**src/rtl/output_decoder_if.sv**
```systemverilog
// Symbol-serial control link between the request sender and output_decoder.
// One request/ack pair per symbol, plus the committed channel commands.
interface output_decoder_if;
    logic Fs;
    logic Fe;
    logic Fd;
    logic X0;
    logic One;
    logic Zero;
    logic Fs_ack;
    logic Fe_ack;
    logic Fd_ack;
    logic X0_ack;
    logic one_ack;
    logic zero_ack;
    logic Ch1_Up;
    logic Ch1_Down;
    logic Ch2_Up;
    logic Ch2_Down;

    // Sender side: raises requests, watches acks and the committed outputs.
    modport master (
        output Fs, Fe, Fd, X0, One, Zero,
        input  Fs_ack, Fe_ack, Fd_ack, X0_ack, one_ack, zero_ack,
        input  Ch1_Up, Ch1_Down, Ch2_Up, Ch2_Down
    );

    // Decoder side.
    modport slave (
        input  Fs, Fe, Fd, X0, One, Zero,
        output Fs_ack, Fe_ack, Fd_ack, X0_ack, one_ack, zero_ack,
        output Ch1_Up, Ch1_Down, Ch2_Up, Ch2_Down
    );
endinterface

```
**src/rtl/output_decoder.sv**
```systemverilog
// Receive end of the symbol-serial control link. Each asynchronous request line
// is synchronized, a single 4-phase handshake engine serves the highest-priority
// pending request, and a frame FSM turns accepted symbols into Up/Down commands
// for two channels that are committed atomically on frame end.
module output_decoder #(
    parameter int SYNC_STAGES = 2
) (
    input  logic             clk,
    input  logic             rst,
    output_decoder_if.slave  bus
);

    // Request indices; a higher index means a higher priority.
    localparam int N_REQ = 6;
    localparam logic [2:0] IDX_ZERO = 3'd0;
    localparam logic [2:0] IDX_ONE  = 3'd1;
    localparam logic [2:0] IDX_X0   = 3'd2;
    localparam logic [2:0] IDX_FS   = 3'd3;
    localparam logic [2:0] IDX_FE   = 3'd4;
    localparam logic [2:0] IDX_FD   = 3'd5;

    // Channel staging/command encoding: {Up, Down}.
    localparam logic [1:0] CMD_UP   = 2'b10;
    localparam logic [1:0] CMD_DOWN = 2'b01;
    localparam logic [1:0] CMD_STOP = 2'b00;

    typedef enum logic {
        WAIT_REQ,
        HOLD
    } hs_state_t;

    typedef enum logic [1:0] {
        IDLE,
        CH1,
        CH2
    } frame_state_t;

    logic [N_REQ-1:0] req_raw;
    logic [N_REQ-1:0] req_sync;

    assign req_raw = {bus.Fd, bus.Fe, bus.Fs, bus.X0, bus.One, bus.Zero};

    // One synchronizer chain per request line; only the last stage is used.
    generate
        for (genvar gi = 0; gi < N_REQ; gi++) begin : g_sync
            logic [SYNC_STAGES-1:0] sync_reg;

            // Shift the raw request through SYNC_STAGES flops.
            always_ff @(posedge clk) begin
                if (rst) begin
                    sync_reg <= '0;
                end else begin
                    sync_reg[0] <= req_raw[gi];
                    for (int s = 1; s < SYNC_STAGES; s++) begin
                        sync_reg[s] <= sync_reg[s-1];
                    end
                end
            end

            assign req_sync[gi] = sync_reg[SYNC_STAGES-1];
        end
    endgenerate

    logic       pick_valid;
    logic [2:0] pick_idx;

    // Fixed-priority pick: scanning upward lets the highest pending index win.
    always_comb begin
        pick_valid = 1'b0;
        pick_idx   = 3'd0;
        for (int i = 0; i < N_REQ; i++) begin
            if (req_sync[i]) begin
                pick_valid = 1'b1;
                pick_idx   = 3'(i);
            end
        end
    end

    hs_state_t        hs_reg;
    frame_state_t     frame_reg;
    logic [2:0]       sel_reg;
    logic [N_REQ-1:0] ack_reg;
    logic [1:0]       stage1_reg;
    logic [1:0]       stage2_reg;
    logic [1:0]       ch1_reg;
    logic [1:0]       ch2_reg;

    // Handshake engine and frame FSM; the symbol action happens on the accept edge.
    always_ff @(posedge clk) begin
        if (rst) begin
            hs_reg     <= WAIT_REQ;
            frame_reg  <= IDLE;
            sel_reg    <= 3'd0;
            ack_reg    <= '0;
            stage1_reg <= CMD_STOP;
            stage2_reg <= CMD_STOP;
            ch1_reg    <= CMD_STOP;
            ch2_reg    <= CMD_STOP;
        end else begin
            case (hs_reg)
                WAIT_REQ: begin
                    if (pick_valid) begin
                        ack_reg <= N_REQ'(1) << pick_idx;
                        sel_reg <= pick_idx;
                        hs_reg  <= HOLD;
                        case (pick_idx)
                            IDX_FD: begin
                                // Abort: staged data is dropped, outputs keep the last commit.
                                frame_reg <= IDLE;
                            end
                            IDX_FE: begin
                                // Commit only from inside a frame; a stray Fe in IDLE is ignored.
                                if (frame_reg != IDLE) begin
                                    ch1_reg   <= stage1_reg;
                                    ch2_reg   <= stage2_reg;
                                    frame_reg <= IDLE;
                                end
                            end
                            IDX_FS: begin
                                // Start or restart a frame with both channels at stop.
                                frame_reg  <= CH1;
                                stage1_reg <= CMD_STOP;
                                stage2_reg <= CMD_STOP;
                            end
                            IDX_X0: begin
                                if (frame_reg == CH1) begin
                                    frame_reg <= CH2;
                                end
                            end
                            IDX_ONE: begin
                                if (frame_reg == CH1) begin
                                    stage1_reg <= CMD_UP;
                                end else if (frame_reg == CH2) begin
                                    stage2_reg <= CMD_UP;
                                end
                            end
                            IDX_ZERO: begin
                                if (frame_reg == CH1) begin
                                    stage1_reg <= CMD_DOWN;
                                end else if (frame_reg == CH2) begin
                                    stage2_reg <= CMD_DOWN;
                                end
                            end
                            default: begin
                            end
                        endcase
                    end
                end
                HOLD: begin
                    // Release once the served request has been seen low.
                    if (!req_sync[sel_reg]) begin
                        ack_reg <= '0;
                        hs_reg  <= WAIT_REQ;
                    end
                end
                default: begin
                    hs_reg  <= WAIT_REQ;
                    ack_reg <= '0;
                end
            endcase
        end
    end

    assign bus.zero_ack = ack_reg[IDX_ZERO];
    assign bus.one_ack  = ack_reg[IDX_ONE];
    assign bus.X0_ack   = ack_reg[IDX_X0];
    assign bus.Fs_ack   = ack_reg[IDX_FS];
    assign bus.Fe_ack   = ack_reg[IDX_FE];
    assign bus.Fd_ack   = ack_reg[IDX_FD];

    assign bus.Ch1_Up   = ch1_reg[1];
    assign bus.Ch1_Down = ch1_reg[0];
    assign bus.Ch2_Up   = ch2_reg[1];
    assign bus.Ch2_Down = ch2_reg[0];

endmodule

```
**src/flat_wrapper.sv**
```systemverilog
// flat-port wrapper written by rule: the top's interface ports become plain ports
module output_decoder_flat 
#(
    parameter int SYNC_STAGES = 2
)
  (clk, rst, bus_Fs, bus_Fe, bus_Fd, bus_X0, bus_One, bus_Zero, bus_Fs_ack, bus_Fe_ack, bus_Fd_ack, bus_X0_ack, bus_one_ack, bus_zero_ack, bus_Ch1_Up, bus_Ch1_Down, bus_Ch2_Up, bus_Ch2_Down);
  output_decoder_if bus_i ();
  input  logic clk;
  input  logic rst;
  input wire logic [$bits(bus_i.Fs)-1:0] bus_Fs;
  input wire logic [$bits(bus_i.Fe)-1:0] bus_Fe;
  input wire logic [$bits(bus_i.Fd)-1:0] bus_Fd;
  input wire logic [$bits(bus_i.X0)-1:0] bus_X0;
  input wire logic [$bits(bus_i.One)-1:0] bus_One;
  input wire logic [$bits(bus_i.Zero)-1:0] bus_Zero;
  output wire logic [$bits(bus_i.Fs_ack)-1:0] bus_Fs_ack;
  output wire logic [$bits(bus_i.Fe_ack)-1:0] bus_Fe_ack;
  output wire logic [$bits(bus_i.Fd_ack)-1:0] bus_Fd_ack;
  output wire logic [$bits(bus_i.X0_ack)-1:0] bus_X0_ack;
  output wire logic [$bits(bus_i.one_ack)-1:0] bus_one_ack;
  output wire logic [$bits(bus_i.zero_ack)-1:0] bus_zero_ack;
  output wire logic [$bits(bus_i.Ch1_Up)-1:0] bus_Ch1_Up;
  output wire logic [$bits(bus_i.Ch1_Down)-1:0] bus_Ch1_Down;
  output wire logic [$bits(bus_i.Ch2_Up)-1:0] bus_Ch2_Up;
  output wire logic [$bits(bus_i.Ch2_Down)-1:0] bus_Ch2_Down;
  assign bus_i.Fs = bus_Fs;
  assign bus_i.Fe = bus_Fe;
  assign bus_i.Fd = bus_Fd;
  assign bus_i.X0 = bus_X0;
  assign bus_i.One = bus_One;
  assign bus_i.Zero = bus_Zero;
  assign bus_Fs_ack = bus_i.Fs_ack;
  assign bus_Fe_ack = bus_i.Fe_ack;
  assign bus_Fd_ack = bus_i.Fd_ack;
  assign bus_X0_ack = bus_i.X0_ack;
  assign bus_one_ack = bus_i.one_ack;
  assign bus_zero_ack = bus_i.zero_ack;
  assign bus_Ch1_Up = bus_i.Ch1_Up;
  assign bus_Ch1_Down = bus_i.Ch1_Down;
  assign bus_Ch2_Up = bus_i.Ch2_Up;
  assign bus_Ch2_Down = bus_i.Ch2_Down;
  output_decoder #(.SYNC_STAGES(SYNC_STAGES)) u_core (.clk(clk), .rst(rst), .bus(bus_i));
endmodule
```
**config.mk**
```make
export PLATFORM = ihp-sg13g2
export DESIGN_NAME = output_decoder_flat
export DESIGN_NICKNAME = d
export VERILOG_FILES = /design/src/rtl/output_decoder_if.sv /design/src/rtl/output_decoder.sv /design/src/flat_wrapper.sv
export SDC_FILE = /design/constraint.sdc
export NUM_CORES = 1
export LEC_CHECK = 0
export BUFFER_PORTS_ARGS = -buffer_cell sg13g2_buf_2
export CELL_PAD_IN_SITES_DETAIL_PLACEMENT = 1
export CELL_PAD_IN_SITES_GLOBAL_PLACEMENT = 2
export CORE_MARGIN = 30
export CORE_UTILIZATION = 41
export CTS_BUF_LIST = sg13g2_buf_4 sg13g2_buf_8
export DETAILED_ROUTE_END_ITERATION = 8
export GPL_ROUTABILITY_DRIVEN = 1
export HOLD_SLACK_MARGIN = 0.05
export PLACE_DENSITY_LB_ADDON = 0.1
export SLEW_MARGIN = 25
export SYNTH_ARGS = -nofsm -noshare
export SYNTH_HDL_FRONTEND = slang
export SYNTH_SLANG_ARGS = --single-unit
```
**constraint.sdc**
```tcl
create_clock -name clk -period 1.3 [get_ports clk]
set_input_delay 0.26 -clock clk [delete_from_list [all_inputs] [get_ports clk]]
set_output_delay 0.26 -clock clk [all_outputs]
set_load 0.01 [all_outputs]
```
; Word level (Yosys, flattened, before mapping)
; Index checks and enable logic that the tools add are counted.
[classes]
n_reduce_logical = 10
n_shift = 1
mux = 29
n_eq_ne = 17
n_bitwise = 1
order_cmp = 1
[ops]
columns = op, n
row1 = two-way mux 2 bit, 9
row2 = "inequality test 2 x 1 -> 1 bit, second input constant", 7
row3 = two-way mux 6 bit, 2
row4 = case mux 2 bit (3 select lines), 2
row5 = case mux 6 bit (2 select lines), 1
row6 = two-way mux 1 bit, 10
row7 = AND reduction 5 bit, 2
row8 = case mux 2 bit (4 select lines), 1
row9 = AND reduction 7 bit, 1
row10 = "equality test 3 x 2 -> 1 bit, second input constant", 2
row11 = "equality test 3 bit, second input constant", 2
row12 = two-way mux 3 bit, 2
row13 = "inequality test 2 bit, second input constant", 3
row14 = "left shift 1 x 3 -> 6 bit, first input constant", 1
row15 = "less-than comparator 3 x 4 -> 1 bit, second input constant", 1
row16 = AND reduction 2 bit, 2
row17 = AND reduction 4 bit, 1
row18 = nonzero test 4 bit, 1
row19 = binary-select mux 1 bit (select 3 bit), 1
row20 = "equality test 3 x 1 -> 1 bit, second input constant", 1
row21 = logical NOT 3 bit, 1
row22 = nonzero test 3 bit, 1
row23 = "equality test 2 x 1 -> 1 bit, second input constant", 1
row24 = "equality test 2 bit, second input constant", 1
row25 = 3 further kinds, 3
[totals]
reg_bits = 32
out_inout_bits = 10
elab_cells = 73
in_bits = 8

; Logic depth before layout (Yosys ltp)
; Gate-level depths: netlist of run 1.
[depth]
ltp_word = 8
ltp_mapped = 5

; Worst setup path after synthesis of run 1
; No wires, ideal clock.
[synth_timing]
kind = reg2reg
from = register u_core.g_sync[3].sync_reg[1]
to = register u_core.ack_reg[0]
slack_ns = 0.178
path_buffers = 1
path_stages_with_launch = 6
arrival_time_ns = 1.004
synth_period_minus_slack_ns = 1.122
required_ns = 1.182
path_cell_list = dfrbpq_1 > buf_16 > nor4_2 > nand2_2 > a221oi_1 > a21o_1
[synth_via]
elab_chain_cells = 6
elab_cells_between_ends = 14
cone_classes = eq/ne (2) / shift (1) / mux (10) / reduce/logical (1)
[synth_lines]
columns = element, line_no
row1 = "start, declared", output_decoder.sv:46  ; logic [SYNC_STAGES-1:0] sync_reg;
row2 = "start signal, assigned by index", output_decoder.sv:55  ; sync_reg[s] <= sync_reg[s-1];
row3 = two-way mux 2 bit, output_decoder.sv:72  ; if (req_sync[i]) begin
row4 = two-way mux 3 bit (2 in series), output_decoder.sv:72
row5 = left shift 1 x 3 -> 6 bit, output_decoder.sv:103  ; ack_reg <= N_REQ'(1) << pick_idx;
row6 = two-way mux 6 bit, output_decoder.sv:102  ; if (pick_valid) begin
row7 = case mux 6 bit (2 select lines), output_decoder.sv:100  ; case (hs_reg)
row8 = "end signal, assigned", output_decoder.sv:103
row9 = "end, declared", output_decoder.sv:82  ; logic [N_REQ-1:0] ack_reg;
; Parallel ways exist; a longest one is shown, timed or not. The select of a mux whose other input is x is not followed.
; A chain may end at the register's enable or synchronous reset.

; Worst setup path in the final report of run 1
[layout_timing]
from = register u_core.g_sync[3].sync_reg[1]
to = register u_core.ack_reg[5]
; The elaborated chain is that of the path after synthesis.

==> flow_metrics.env, run 1 <==
export IMPL_run_status="finished, final reports clean"
export IMPL_rsz0062_at_grt="false"
export IMPL_ant_nets=0
export IMPL_die_x_microns=141
export IMPL_seq_area_frac_synth_pct=58.9
export IMPL_final_cells=201
export IMPL_cts_setup_buffers=0
export IMPL_rows=21
export IMPL_arrival_ps=1250
export IMPL_crit_buf_inv=0
export IMPL_h_tree_depth=3
export IMPL_dp_cells=192
export IMPL_largest_register_ffs=12
export IMPL_drt_pass1_iter_count=4
export IMPL_taps=0
export IMPL_start_kind="flip-flop"
export IMPL_routedWlPerCell_microns=22.2
export IMPL_clk_pin_slew_ps=30
export IMPL_synth_cells=139
export IMPL_period_minus_slack_ps=1160
export IMPL_yosysWarnings=1
export IMPL_highest_layer="Metal4"
export IMPL_grt_first_pass_wirelength_microns=7320
export IMPL_synth_commonest_cells="dfrbpq_1 (32), nor2b_1 (20), a21oi_1 (11), nand2b_1 (10), nor2_1 (9)"
export IMPL_cts_resized_gates=0
export IMPL_wl_metal3_microns=1930
export IMPL_yosysTopAreaCellShare_pct=58.9
export IMPL_critPathTopFamily="compound AO/OA/AOI/OAI gates"
export IMPL_core_sq_um=6360
export IMPL_ff2ff_setup_slack_ps=140
export IMPL_r2r_end="u_core.ack_reg[5]$_SDFFE_PP0P_"
export IMPL_hold_path_class="in2reg"
export IMPL_yosysMostFrequentCell="dfrbpq_1"
export IMPL_cts_tree="done"
export IMPL_wl_microns=4460
export IMPL_clk_path_buf_depth=2
export IMPL_area_delta_synth_final_pct=18.5
export IMPL_critical_path_max_fanout=7
export IMPL_drive_gt1_share_pct=14.9
export IMPL_cts_num_sinks=32
export IMPL_wl_metal4_microns=29
export IMPL_vias=1049
export IMPL_p_leak_nw=195
export IMPL_vias_per_cell=5.22
export IMPL_grtUsageTotal_pct=3.44
export IMPL_maxSlewViolCount=0
export IMPL_setup_worst_path_start="u_core.g_sync[3].sync_reg[1]$_SDFF_PP0_"
export IMPL_r2r_cells=4
export IMPL_ios=18
export IMPL_grt_pass1_vias=1200
export IMPL_dpl_hpwl_microns=3550
export IMPL_hp_start="bus_X0"
export IMPL_yosysUniqueCellTypes=25
export IMPL_vdd_drop_max_mv=7.15
export IMPL_avgSynthCellArea_sq_um=19.1
export IMPL_clockRootBuffer="buf_4"
export IMPL_max_cap_violations=0
export IMPL_crit_slowest_cell="a221oi_1"
export IMPL_overflow=0
export IMPL_remaining_drc_errors=0
export IMPL_end_kind="flip-flop"
export IMPL_clk_latency_ps=220
export IMPL_die_area_sq_um=19800
export IMPL_drtIter0Drc=48
export IMPL_portBuffers=17
export IMPL_post_route_period_util_pct=89.2
export IMPL_finish_net_count=211
export IMPL_whs_path_depth=2
export IMPL_crit_path_max_incr_delay_ps=340
export IMPL_drv_fanout=0
export IMPL_grt_max_degree=9
export IMPL_start_util_pct=41.8
export IMPL_critPathKind="reg2reg"
export IMPL_worst_slew_pin_slew_ps=351
export IMPL_hold_violations=0
export IMPL_pwr_density_cell_nw_per_um2=631
export IMPL_finalSetupViolations=0
export IMPL_n_antenna_cell=0
export IMPL_finClkSkew_ps=4.64
export IMPL_die_h_microns=141
export IMPL_synth_top_flop_cell="dfrbpq_1"
export IMPL_fin_setup_tns_ps=0
export IMPL_timing_slew_headroom_pct=86.0
export IMPL_synthTopCellsByArea="dfrbpq_1 (59%), nor2b_1 (6.8%), mux2_1 (4.1%)"
export IMPL_cts_hold_buf=0
export IMPL_holdPathEnd="u_core.g_sync[2].sync_reg[0]$_SDFF_PP0_"
export IMPL_crit_chain="nor4_2 > nand2_2 > a221oi_1 > a21o_1"
export IMPL_antenna_found_initial=0
export IMPL_place_congestion=0.500
export IMPL_fmax_mhz=863
export IMPL_syn_cell_area_sq_um=2660
export IMPL_reg2reg_from="u_core.g_sync[3].sync_reg[1]$_SDFF_PP0_"
export IMPL_crit_required_ps=1400
export IMPL_synth_top_area_cell="dfrbpq_1"
export IMPL_numCtsBuffers=9
export IMPL_ys_ff_latch=32
export IMPL_wl_metal2_microns=2500
per-layer routing:
metal	vias up	GRT usage [%]
Metal1	582	-
Metal2	461	8.69
Metal3	6	5.41
Metal4	0	0
Metal5	-	0
placed cells by master, fill, tap and decap left out, types with 9 or more instances in the layout:
cell	netlist	layout
buf_1	4	11
nor2b_1	20	20
dfrbpq_1	32	32
nand2b_1	10	10
a21oi_1	11	11
nor2_1	9	9
buf_2	0	17
buf_4	0	9
tiehi	1	32
power breakdown:
part | switching, W | internal, W
clock network | 0.000213 | 0.000252
registers | 0.0000205 | 0.00137
logic | 0.0000701 | 0.0000585
total | 0.000304 | 0.00168
worst max-delay path by stage:
stage,endpoint,slack [ps],cells after the start
after global routing,u_core.ack_reg[5]$_SDFFE_PP0P_,30,4
after CTS,u_core.ack_reg[5]$_SDFFE_PP0P_,120,4
after global placement,u_core.ack_reg[5]$_SDFFE_PP0P_,190,4
after detailed placement,u_core.ack_reg[5]$_SDFFE_PP0P_,130,4
final,u_core.ack_reg[5]$_SDFFE_PP0P_,140,4
after floorplan,u_core.ack_reg[0]$_SDFFE_PP0P_,180,5
cell type report:
type | instances | area (sq um)
Fill cell | 444 | 3210
Timing Repair Buffer | 28 | 234
Tie cell | 32 | 232
Multi-Input combinational cell | 95 | 960
Clock buffer | 9 | 131
Inverter | 5 | 27.2
Sequential cell | 32 | 1570
cell families after synthesis:
family | after synthesis | share of synthesized area (%)
AO/OA/AOI/OAI | 28 | 10.8
buffers and inverters | 11 | 4.71
flip-flops | 32 | 58.9
multiplexers | 7 | 4.84
other | 1 | 0.273
AND/OR/NAND/NOR | 60 | 20.4
per-stage QoR:
| stage | utilization (%) | hold WS [ps] | worst slack (ps) | total power [W] | area [sq um] |
|---|---|---|---|---|---|
| 3_3_place_gp | 47.5 | 252 | 193 | 0.00153 | 3020 |
| 3_5_place_dp | 47.5 | 253 | 130 | 0.00154 | 3020 |
| 6_report | 49.5 | 193 | 141 | 0.00199 | 3150 |
| 2_1_floorplan | - | 246 | 178 | 0.00150 | 2880 |
| 4_1_cts | 49.5 | 182 | 116 | 0.00201 | 3150 |
| 5_1_grt | 49.5 | 165 | 32.3 | 0.00207 | 3150 |
worst reg2reg max path, stage delays in order, from the launching register on:
cell and delay, ps:
dfrbpq_1 230, nor4_2 190, nand2_2 90, a221oi_1 340, a21o_1 190
Power figures use the tool's default switching activity.
==> run 2, diff against run 1 <==
- CORE_MARGIN: 30 -> not set
==> run 2 against run 1 <==
Effect of this change: global-route usage rose by 1.3 points; worst setup slack improved by 17 ps; core utilization is 2.4 points higher; non-clock buffer count down 1; sequential power barely moved; design area down 0.17%; die area down 32%; critical path depth grew 1; cell count fell by 0.50%; flip-flop and latch count stayed put; routed wire length decreased by 6.2%; largest cell class unchanged; largest power group unchanged.
==> flow_metrics.env, run 2 (synthesized netlist as in run 1, its figures left out) <==
export IMPL_core_sq_um=6060
export IMPL_worst_slew_pin_slew_ps=295
export IMPL_holdPathEnd="u_core.g_sync[2].sync_reg[0]$_SDFF_PP0_"
export IMPL_maxSlewViolCount=0
export IMPL_whs_ps=191
export IMPL_fillers=428
export IMPL_max_cap_violations=0
export IMPL_wl_microns=4180
export IMPL_area_delta_synth_final_pct=18.3
export IMPL_rsz0062_at_grt="false"
export IMPL_cts_resized_gates=0
export IMPL_crit_required_ps=1400
export IMPL_wl_metal2_microns=2360
export IMPL_hold_path_class="in2reg"
export IMPL_mostFrequentLayoutCells="dfrbpq_1 (32), tiehi (32), nor2b_1 (20)"
export IMPL_n_antenna_cell=0
export IMPL_largest_register_ffs=12
export IMPL_grt_max_degree=9
export IMPL_run_status="finished, final reports clean"
export IMPL_die_x_microns=116
export IMPL_wl_metal3_microns=1730
export IMPL_die_area_sq_um=13400
export IMPL_clk_path_buf_depth=2
export IMPL_timing_slew_headroom_pct=88.3
export IMPL_vias_per_cell=5.42
export IMPL_crit_chain="buf_1 > nor4_1 > nand2b_1 > nor2_1 > mux2_1"
export IMPL_start_util_pct=43.9
export IMPL_crit_path_max_incr_delay_ps=290
export IMPL_clk_latency_ps=220
export IMPL_vias=1084
export IMPL_drtIter0Drc=50
export IMPL_critPathKind="reg2reg"
export IMPL_ff2ff_setup_slack_ps=160
export IMPL_reg2reg_from="u_core.g_sync[2].sync_reg[1]$_SDFF_PP0_"
export IMPL_drt_pass1_iter_count=4
export IMPL_cts_setup_buffers=0
export IMPL_finalSetupViolations=0
export IMPL_pwr_density_cell_nw_per_um2=633
export IMPL_period_minus_slack_ps=1140
export IMPL_dpl_hpwl_microns=3210
export IMPL_drv_fanout=0
export IMPL_crit_buf_inv=1
export IMPL_whs_path_depth=2
export IMPL_clockRootBuffer="buf_4"
export IMPL_critPathTopFamily="simple AND/OR/NAND/NOR gates"
export IMPL_arrival_ps=1250
export IMPL_crit_slowest_cell="nor4_1"
export IMPL_hold_violations=0
export IMPL_die_h_microns=116
export IMPL_grt_pass1_vias=1168
export IMPL_p_leak_nw=174
export IMPL_remaining_drc_errors=0
export IMPL_portBuffers=17
export IMPL_critical_path_max_fanout=6
export IMPL_fmax_mhz=875
export IMPL_ant_nets=0
export IMPL_routedWlPerCell_microns=20.9
export IMPL_place_congestion=0.477
export IMPL_grtUsageTotal_pct=4.76
export IMPL_taps=0
export IMPL_numCtsBuffers=9
export IMPL_cts_hold_buf=0
export IMPL_start_kind="flip-flop"
export IMPL_finish_net_count=210
export IMPL_rows=20
export IMPL_end_kind="flip-flop"
export IMPL_cts_tree="done"
export IMPL_r2r_cells=5
export IMPL_final_cells=200
export IMPL_antenna_found_initial=0
export IMPL_r2r_end="u_core.stage2_reg[0]$_SDFFE_PP0P_"
export IMPL_vdd_drop_max_mv=4.68
export IMPL_hp_start="bus_X0"
export IMPL_dp_cells=190
export IMPL_post_route_period_util_pct=87.9
export IMPL_wl_metal4_microns=90
export IMPL_clk_pin_slew_ps=40
export IMPL_cts_num_sinks=32
export IMPL_drive_gt1_share_pct=15.5
export IMPL_finClkSkew_ps=3.40
export IMPL_h_tree_depth=3
export IMPL_grt_first_pass_wirelength_microns=6910
export IMPL_ios=18
export IMPL_overflow=0
export IMPL_fin_setup_tns_ps=0
==> run 2: cell count changes in the layout (fill, tap and decap cells not counted), sizes merged <==
cell	delta
buf	-1
==> run 2: worst max-delay path by stage <==
| stage | start | end | slack [ps] | cells past startpoint |
|---|---|---|---|---|
| floorplan | u_core.g_sync[3].sync_reg[1]$_SDFF_PP0_ | u_core.ack_reg[0]$_SDFFE_PP0P_ | 180 | 5 |
| global placement | u_core.g_sync[2].sync_reg[1]$_SDFF_PP0_ | u_core.ack_reg[3]$_SDFFE_PP0P_ | 160 | 5 |
| global route | u_core.g_sync[2].sync_reg[1]$_SDFF_PP0_ | u_core.stage2_reg[0]$_SDFFE_PP0P_ | 20 | 5 |
| detailed placement | u_core.g_sync[2].sync_reg[1]$_SDFF_PP0_ | u_core.ack_reg[4]$_SDFFE_PP0P_ | 60 | 5 |
| finish | u_core.g_sync[2].sync_reg[1]$_SDFF_PP0_ | u_core.stage2_reg[0]$_SDFFE_PP0P_ | 160 | 5 |
| CTS | u_core.g_sync[2].sync_reg[1]$_SDFF_PP0_ | u_core.ack_reg[4]$_SDFFE_PP0P_ | 50 | 5 |
==> run 2: power by group <==
group	total [W]	switching [W]	internal (W)
registers	0.00139	0.0000200	0.00137
logic	0.000131	0.0000716	0.0000595
clock network	0.000465	0.000213	0.000252
total	0.00199	0.000304	0.00169
==> run 2: per-layer routing <==
| layer | GRT usage [%] | up-vias | part of all wire, % |
|---|---|---|---|
| Metal1 | - | 586 | - |
| Metal2 | 12.9 | 480 | 56 |
| Metal3 | 6.97 | 18 | 41 |
| Metal4 | 0 | 0 | 2.2 |
| Metal5 | 0 | - | 0 |
==> run 2: worst reg2reg max path, stage by stage (launching register included) <==
cell and delay, ps:
dfrbpq_1 230, buf_1 130, nor4_1 290, nand2b_1 160, nor2_1 110, mux2_1 120
==> run 2: layout make-up <==
cell class | count | area [sq um] | area share [%]
Inverter | 5 | 27.2 | 0.865
Multi-Input combinational cell | 95 | 960 | 30.5
Sequential cell | 32 | 1570 | 49.8
Timing Repair Buffer | 27 | 229 | 7.27
Clock buffer | 9 | 131 | 4.15
Tie cell | 32 | 232 | 7.38
==> run 2: through the flow <==
step / util, % / setup WS [ps] / cell area, sq um / power [W]
CTS: 51.8 / 47.2 / 3140 / 0.00201
global route: 51.9 / 15.6 / 3150 / 0.00208
finish: 51.9 / 157 / 3150 / 0.00199
floorplan: - / 178 / 2880 / 0.00150
detailed placement: 49.6 / 62.1 / 3010 / 0.00154
global placement: 49.6 / 165 / 3010 / 0.00153
